$ cat src/rtl/scope_playback.sv
// scope_playback: snapshots a packed 3-bit-sample capture word on a start request
// and streams the samples out oldest first over a valid/ready handshake, with a
// running index and a one-cycle done pulse after the last accepted sample.
module scope_playback #(
   parameter int scope_bits = 16,
   parameter int idx_bits   = 4
) (
   input  logic                  i_clk,
   input  logic                  i_reset,          // synchronous, active-low
   input  logic [scope_bits-1:0] i_captured_data,
   input  logic                  i_start,
   input  logic                  i_sample_ready,
   output logic [2:0]            o_sample_out,
   output logic                  o_sample_valid,
   output logic [idx_bits-1:0]   o_sample_index,
   output logic                  o_busy,
   output logic                  o_done
);

   // One sample is always three bits wide; the remainder of the capture word
   // above the last whole sample is padding and never reaches an output.
   localparam int sample_bits = 3;
   localparam int num_samples = scope_bits / sample_bits;
   localparam int payload     = num_samples * sample_bits;

   localparam logic [idx_bits-1:0] last_idx = idx_bits'(num_samples - 1);

   typedef enum logic [1:0] {
      IDLE = 2'd0,
      SEND = 2'd1,
      DONE = 2'd2
   } state_t;

   state_t                r_state;
   state_t                w_next_state;
   logic [payload-1:0]    r_shadow;
   logic [payload-1:0]    w_shadow_next;
   logic [idx_bits-1:0]   r_index;
   logic [idx_bits-1:0]   w_index_next;
   logic [2:0]            r_sample_out;
   logic                  r_valid;
   logic                  r_busy;
   logic                  r_done;

   // Padding bits are deliberately ignored; fold them into a sink so the
   // intent is visible rather than leaving a dangling input slice.
   generate
      if (scope_bits > payload) begin : g_pad
         logic w_unused_pad;
         assign w_unused_pad = ^i_captured_data[scope_bits-1:payload];
      end
   endgenerate

   // Next-state logic: load on start, shift on each accepted sample, finish after the newest.
   always_comb begin
      // NOTE: every signal gets a default first so no path leaves it unassigned,
      // which would otherwise infer a latch.
      w_next_state  = r_state;
      w_shadow_next = r_shadow;
      w_index_next  = r_index;

      case (r_state)
         IDLE: begin
            if (i_start) begin
               w_next_state  = SEND;
               w_shadow_next = i_captured_data[payload-1:0];
               w_index_next  = '0;
            end
         end

         SEND: begin
            // A transfer happens only here, since sample_valid is high exactly in SEND.
            if (i_sample_ready) begin
               if (r_index == last_idx) begin
                  w_next_state = DONE;
               end else begin
                  // Oldest sample sits in the top bits; shift the next one up.
                  w_shadow_next = r_shadow << sample_bits;
                  w_index_next  = r_index + 1'b1;
               end
            end
         end

         DONE: begin
            // Start is ignored here; IDLE samples it on the following edge.
            w_next_state = IDLE;
         end

         default: begin
            w_next_state = IDLE;
         end
      endcase
   end

   // State, shadow and registered outputs, all updated on the rising edge.
   always_ff @(posedge i_clk) begin
      // NOTE: sequential state uses non-blocking assignments so every register
      // samples the pre-edge values regardless of statement order.
      if (!i_reset) begin
         r_state      <= IDLE;
         r_shadow     <= '0;
         r_index      <= '0;
         r_sample_out <= '0;
         r_valid      <= 1'b0;
         r_busy       <= 1'b0;
         r_done       <= 1'b0;
      end else begin
         r_state      <= w_next_state;
         r_shadow     <= w_shadow_next;
         r_index      <= w_index_next;
         r_sample_out <= (w_next_state == SEND) ? w_shadow_next[payload-1 -: sample_bits] : 3'd0;
         r_valid      <= (w_next_state == SEND);
         r_busy       <= (w_next_state != IDLE);
         r_done       <= (w_next_state == DONE);
      end
   end

   assign o_sample_out   = r_sample_out;
   assign o_sample_valid = r_valid;
   assign o_sample_index = r_index;
   assign o_busy         = r_busy;
   assign o_done         = r_done;

endmodule

$ cat config.mk
export PLATFORM = asap7
export DESIGN_NAME = scope_playback
export DESIGN_NICKNAME = d
export VERILOG_FILES = /design/src/rtl/scope_playback.sv
export SDC_FILE = /design/constraint.sdc
export NUM_CORES = 1
export LEC_CHECK = 0
export BUFFER_PORTS_ARGS = -buffer_cell BUFx4_ASAP7_75t_R
export CORE_MARGIN = 1
export CORE_UTILIZATION = 50
export CORNER = BC
export DETAILED_ROUTE_END_ITERATION = 10
export PLACE_DENSITY = 0.83
export SYNTH_ARGS = -nofsm -noshare
export SYNTH_HDL_FRONTEND = slang
export SYNTH_SLANG_ARGS = --single-unit
$ cat constraint.sdc
# times in ps, capacitances in fF
create_clock -name i_clk -period 365 [get_ports i_clk]
set_input_delay 73 -clock i_clk [delete_from_list [all_inputs] [get_ports i_clk]]
set_output_delay 73 -clock i_clk [all_outputs]
set_load 2 [all_outputs]
# --- Word-level counts from Yosys, hierarchy flattened ---
# Index checks and enable logic that the tools add are counted.
op_classes:
  addsub: 1
  n_reduce_logical: 5
  eq_ne: 7
  muxes: 12
op_table:
  columns: ["cell", "n"]
  rows:
  - ["$mux W15", 3]
  - ["$pmux W15 S2", 1]
  - ["$mux W4", 3]
  - ["$pmux W4 S2", 1]
  - ["$mux W2", 3]
  - ["$ne A2 B2 Y1 const B", 3]
  - ["$add A4 B1 Y4 const B", 1]
  - ["$eq A2 B1 Y1 const B", 2]
  - ["$eq A4 B3 Y1 const B", 1]
  - ["$pmux W2 S2", 1]
  - ["$reduce_and A4 Y1", 1]
  - ["$reduce_bool A2 Y1", 2]
  - ["$eq A2 B2 Y1 const B", 1]
  - ["$logic_not A2 Y1", 1]
  - ["$reduce_and A2 Y1", 1]
word_totals:
  in_bits: 20
  out_inout_bits: 10
  register_bits: 27

# --- Logic depth before layout (Yosys ltp) ---
# Gate-level depths: netlist of run 1.
depth:
  ltp_word: 6
  depth_mapped: 6
  mapped_depth_nobuf: 5

# --- Worst setup path before layout of run 1 ---
# OpenSTA, ideal clock, no wires.
synth_timing:
  kind: "input -> register"
  from: "input i_start"
  to: "register r_shadow[4]"
  t_arrival_ps: 172.4
  cell_stages: 5
  t_required_ps: 349.9
  setup_ps: 15.1
  path_slack_ps: 177.5
  path_cell_list: "AND3x1 AOI21x1 BUFx6f AND2x2 OA21x2"
synth_via:
  elab_chain_len: 2
synth_lines:
  columns: ["item", "line_no", "text"]
  rows:
  - ["from (decl)", "11", "input logic i_start,"]
  - ["$ne A2 B2 Y1 (no source line)", null, null]
  - ["$reduce_and A4 Y1 (no source line)", null, null]
  - ["to (signal assigned)", "109", "r_shadow <= w_shadow_next;"]
  - ["to (decl)", "36", "logic [payload-1:0] r_shadow;"]
# No other way between the ends.
# A chain may end at the register's enable or synchronous reset.

# --- Worst setup path in the final report of run 1 ---
layout_timing:
  from: "register r_index[0] (netlist: o_sample_index[0])"
  to: "register r_shadow[12]"
layout_via:
  elab_chain_len: 4
layout_lines:
  columns: ["item", "line_no", "text"]
  rows:
  - ["from (decl)", "38", "logic [idx_bits-1:0] r_index;"]
  - ["from (signal assigned)", "110", "r_index <= w_index_next;"]
  - ["$eq A4 B3 Y1", "74", "if (r_index == last_idx) begin"]
  - ["$mux W15", "74", null]
  - ["$mux W15", "73", "if (i_sample_ready) begin"]
  - ["$pmux W15 S2", "62", "case (r_state)"]
# No other way between the ends. The select of a mux whose other input is x is not followed.

==> results of run 1 <==
## state kept, by name, indices dropped and copies added (netlist names)
register,count
r_shadow,15
o_sample_valid,1
o_busy,1
o_sample_index,4
o_done,1
o_sample_out,3
## per-layer routing
| metal | global-route usage | up-vias | share of wire |
|---|---|---|---|
| M3 | 0.1235 | 57 | 0.49 |
| M1 | - | 493 | - |
| M7 | 0 | - | 0 |
| M6 | 0 | 0 | 0 |
| M5 | 0.02504 | 0 | 0.043 |
| M2 | 0.1258 | 608 | 0.38 |
| M4 | 0.02453 | 21 | 0.075 |
## power breakdown
group | internal, mW | switching [mW]
Combinational | 0.0203 | 0.0152
Clock | 0.0299 | 0.0318
Sequential | 0.109 | 0.00207
Total | 0.160 | 0.0491
## logic make-up after synthesis
group,synth area share
buffers and inverters,0.1160
flip-flops,0.4429
AND/OR/NAND/NOR,0.2099
AO/OA/AOI/OAI,0.2312
## final timing paths
path / from / to / slack [ps] / depth (start not counted)
min: i_sample_ready / o_done / 52 / 2
max: o_sample_index[0] / r_shadow[12] / 145 / 5
min reg2reg: r_shadow[0] / r_shadow[0] / 58 / 3
max reg2reg: o_sample_index[0] / r_shadow[12] / 145 / 5
## cells in the final DEF, fill, tap and decap left out, drive strengths merged
| cell | instances |
|---|---|
| AND5 | 3 |
| OA21 | 12 |
| AOI21 | 1 |
| BUF | 32 |
| AND2 | 25 |
| AND3 | 5 |
| INV | 26 |
| AO21 | 4 |
| OR4 | 1 |
| DFFHQN | 25 |
| AO32 | 12 |
| OA211 | 1 |
| AO221 | 4 |
| AND4 | 2 |
| NAND2 | 1 |
| OR2 | 1 |
## layout make-up
type	count	area share
timing repair buffer	28	0.1409
clock buffer	4	0.02229
tap	40	0.05751
sequential	25	0.3595
inverter	26	0.06183
multi-input combinational	72	0.3580
## per-stage QoR
step / instance area [sq um] / instances / setup slack [ps] / hold slack, ps
floorplan: 16.46 / 131 / 177.5 / 55.78
global placement: 19.83 / 191 / 112.6 / 56.53
detailed placement: 19.83 / 191 / 111.0 / 57.25
CTS: 20.28 / 195 / 145.7 / 51.67
global route: 20.28 / 195 / 136.8 / 50.38
finish: 20.28 / 195 / 145.1 / 51.68
==> results.yml, run 1 <==
clock_network:
  hold_buffers: 0
  cts_setup_buffers: 0
  clock-sinks: 25
  cts-root-buf: "BUFx2"
  cts_max_level: 1
  tritoncts: "done"
  clock_path_buffers: 2
  cts.clk_slew.worst_paths_ps: 30
  cts_buffers: 3
  ctsResizeCount: 0
  clock_latency_ps: 36
timing:
  worstMarginPinSlew_ps: 91.40
  fin_crit_sh: 0.6024
  slew_headroom: 0.7144
  max_freq_ghz: 4.548
  setup_viol: 0
  hold_viol_final: 0
  skew_ps: 2.944
  slew_viol_final: 0
  rsz0062_at_grt: "no"
  fin_tns_setup_ps: 0
  finalCriticalPeriod_ps: 219.9
synth:
  async_reset_ff_frac: 0
  synth-seq-area-share: 0.4429
  synth.top_cell.area_share: 0.4429
  yosysTopAreaCell: "DFFHQNx1"
  synth_area_leaders: "DFFHQNx1 44%, AND2x2 13%, AO32x1 8.5%"
  synth_common_cells: "25 x AND2x2, 25 x DFFHQNx1, 22 x INVx1"
  yosysWarnings: 1
  syn_area_per_cell_sq_um: 0.1257
  syn_inst: 131
  ys_seq_elements: 25
  synth_nets: 151
  ys_dominant_reg_cell: "DFFHQNx1"
  ys_types: 21
  synth.cell_area_sq_um: 16.46
worst_setup_path:
  path_delay_family: "compound AO/OA/AOI/OAI gates"
  required_ps: 395
  path_max_fanout: 19
  cp.arrival_ps: 250
  cpMaxStageDelayCell: "DFFHQNx1"
  critPathCaptureType: "flop"
  start_kind: "flop"
  critPathBufInv: 1
  crit_chain: "INVx4, OR4x1, AOI21x1, AO221x1, AND2x2"
  cpPeakStageDelay_ps: 57
  crit_type: "flop to flop"
global_route:
  grt_pass1_vias: 1187
  globalRouteTotalUtil: 0.06115
  grt_pass1_wl_um: 476
  grt_start_max_net_pins: 29
  gr-total-overflow: 0
routing:
  wl_m2_um: 108
  drt_first_pass_iters: 3
  via_per_inst: 6.046
  route.m4.wl_um: 21
  drcViolationCount: 0
  drt_wl_total_um: 281
  wl_per_cell_um: 1.441
  first_iter_violations: 53
  ant_nets: 0
  dr_wl_m3_um: 138
  vias: 1179
placed_design:
  dp_hpwl_um: 202.7
  io_buffers: 28
  gp_congestion: 0.4654
die:
  core_sq_um: 30.62
  die_h_um: 7.737
  rows: 20
  start_util: 0.5376
  pin_count: 30
  fp.dieW_um: 7.737
  dieArea_sq_um: 59.86
cells_and_area:
  fin_nets: 176
  area_growth_pct: 23.21
  diodes: 0
  multiInputGateArea_sq_um: 7.261
  drive_above_1_share: 0.4903
  seqCellArea_sq_um: 7.290
  fillCellCount: 171
  utilization: 0.6624
run_status:
  outcome: "finished, final reports clean"
min_path:
  hp-class: "primary input to flop"
pwr:
  vdd_drop_max_uv: 5300
  power_mw: 0.2088
  p_leak_nw: 12.76
  cellPowerDensity_nw_per_um2: 10290
flow_run:
  maxCapViolations: 0
Note: power is estimated with default switching activity, not from simulation.
==> run 2, diff against run 1 <==
Settings changed: ABC_AREA set to 1, PLACE_DENSITY 0.83 to 0.84.
Clock period 365 ps to 201 ps, I/O delays scaled along.
==> run 2 against run 1 <==
Effect of this change: flip-flop and latch count stayed put; setup slack worse by 140 ps; die area grew 19%; first-iteration DRC count is 40% lower; core utilization down 2.5 points; power rose by 94%; combinational power grew to 3.2 times the previous value; clock skew rose by 0.82 ps; critical endpoint is now o_done; highest routed layer unchanged.
==> results.yml, run 2 <==
run_status:
  outcome: "finished, final reports clean"
routing:
  ant_nets: 0
  first_iter_violations: 32
  vias: 1360
  via_per_inst: 5.667
  drt_wl_total_um: 323
  drt_first_pass_iters: 2
  wl_per_cell_um: 1.346
  drcViolationCount: 0
pwr:
  swShare: 0.3180
  vdd_drop_max_uv: 5266
  p_clk_frac: 0.206
  p_switching_mw: 0.1289
  power_mw: 0.4054
  seq_power_share: 0.509
  pwr-share-comb: 0.284
  cellPowerDensity_nw_per_um2: 16080
  power.internal_mw: 0.2765
  p_leak_nw: 15.49
synth:
  ys_dominant_reg_cell: "DFFHQNx1"
  async_reset_ff_frac: 0
  synth_nets: 181
  yosysWarnings: 1
  synthSimpleGateAreaFrac: 0.2905
  synth_most_common_cell: "AOI21x1"
  synth-seq-area-share: 0.3509
  synth.cell_area_sq_um: 20.78
  ys_types: 21
  synth.top_cell.area_share: 0.3509
  ys_seq_elements: 25
  syn_inst: 161
  synth_comb_area_leader: "simple AND/OR/NAND/NOR gates"
  yosysTopAreaCell: "DFFHQNx1"
  syn_area_per_cell_sq_um: 0.1290
  synth_area_leaders: "DFFHQNx1 35%, AOI21x1 20%, NAND2x2 7.7%"
  synthAdderAreaFrac: 0
  synth-compound-area-share: 0.2358
  synth_common_cells: "36 x AOI21x1, 25 x DFFHQNx1, 24 x INVx1"
  synth_xor_area_frac: 0
timing:
  finalCriticalPeriod_ps: 193.0
  max_freq_ghz: 5.182
  slew_headroom: 0.8100
  slew_viol_final: 0
  fin_crit_sh: 0.9600
  worstMarginPinSlew_ps: 60.80
  skew_ps: 3.764
  rsz0062_at_grt: "no"
  fin_tns_setup_ps: 0
  hold_viol_final: 0
  setup_viol: 0
clock_network:
  clock-sinks: 25
  clock_path_buffers: 2
  ctsResizeCount: 0
  cts_buffers: 3
  cts.clk_slew.worst_paths_ps: 29
  clock_latency_ps: 37
  tritoncts: "done"
  cts_max_level: 1
  hold_buffers: 0
  cts-root-buf: "BUFx2"
  cts_setup_buffers: 0
worst_setup_path:
  required_ps: 161
  cp.arrival_ps: 153
  path_max_fanout: 13
  reg2reg_depth: 6
  timing.rr.start: "o_sample_valid"
  rrSetupSlack_ps: 12
  crit_type: "flop to output port"
  critPathCapture: "o_done"
  start_kind: "flop"
  startpoint: "o_done"
  critPathCaptureType: "output port"
  worstReg2RegEnd: "r_shadow[0]"
cells_and_area:
  fillCellCount: 208
  diodes: 0
  top_register: "r_shadow"
  drive_above_1_share: 0.3247
  largest_register_ffs: 15
  area_growth_pct: 21.34
  mostFrequentLayoutCells: "36 x AOI21x1, 28 x BUFx4, 24 x INVx1, 24 x DFFHQNx1, 16 x NAND2x1"
  final_common_cell: "AOI21x1"
  stdcell_area_sq_um: 25.21
  fin_nets: 215
global_route:
  grt_start_max_net_pins: 18
  grt_pass1_wl_um: 566
  globalRouteTotalUtil: 0.06376
  gr-total-overflow: 0
  grt_pass1_vias: 1424
die:
  start_util: 0.5250
  core_sq_um: 39.57
  dieArea_sq_um: 71.33
  pin_count: 30
  die_h_um: 8.446
  fp.dieW_um: 8.446
  rows: 23
placed_design:
  gp_congestion: 0.4839
  placed_cell_area_sq_um: 24.90
  dp_hpwl_um: 262.6
  io_buffers: 28
flow_run:
  maxCapViolations: 0
min_path:
  hp-class: "primary input to flop"
==> run 2: changes by cell type after synthesis, sizes merged, moves of 6 or more <==
| cell | before | now |
|---|---|---|
| OAI21 | 0 | 6 |
| OA21 | 12 | 0 |
| AND4 | 2 | 12 |
| NOR2 | 0 | 10 |
| AO32 | 12 | 0 |
| AND2 | 25 | 1 |
| AOI21 | 1 | 36 |
| NAND2 | 1 | 27 |
==> run 2: stage by stage <==
step	std cells	utilization	hold WS, ps	setup slack [ps]
after detailed placement	236	0.6293	48.64	12.28
after CTS	240	0.6367	18.86	4.378
after global placement	236	0.6293	47.58	14.48
after floorplan	161	-	45.08	26.22
final	240	0.6371	20.13	8.037
after global routing	240	0.6371	17.79	3.330
==> run 2: cell type report <==
cell class	count	area [sq um]	share of cell area
inverters	29	1.458	0.05784
multi-input cells	97	10.94	0.4338
clock buffers	4	0.2916	0.01157
repair buffers	39	3.878	0.1538
flip-flops and latches	25	7.305	0.2898
well taps	46	1.341	0.05321
==> run 2: logic make-up after synthesis <==
logic type / after synthesis
compound gates: 42
simple gates: 55
flops: 25
buf+inv: 39
==> run 2: metal layers <==
metal  vias up  GRT usage  wire length, um
M1         579          -                -
M2         702     0.1284              121
M3          58     0.1264              161
M4          21    0.01981               19
M5           0    0.03907               21
M6           0          0                0
M7           -          0                0
==> run 2: how the worst min path moves through the flow <==
stage	from	endpoint	slack, ps	cells after the start
after detailed placement	r_shadow[0]	r_shadow[3]	49	3
after global placement	r_shadow[8]	r_shadow[11]	48	3
final	i_reset	o_sample_index[0]	20	3
after CTS	i_reset	o_sample_index[0]	19	3
after floorplan	i_captured_data[1]	r_shadow[1]	45	2
after global routing	i_reset	o_sample_index[0]	18	3
==> run 2: worst max-delay path: stages (launching register included) <==
cell and delay [ps]:
DFFHQNx2 59, BUFx3 27, INVx1 9, BUFx4 19
==> run 2: power by group through the flow <==
stage          clock network [mW]  logic [mW]  registers, mW
6_report                   0.0836       0.115          0.206
5_1_grt                    0.0899       0.120          0.207
4_1_cts                    0.0845       0.116          0.207
3_5_place_dp                    0       0.116          0.214
3_3_place_gp                    0       0.115          0.214
2_1_floorplan                   0      0.0877          0.214
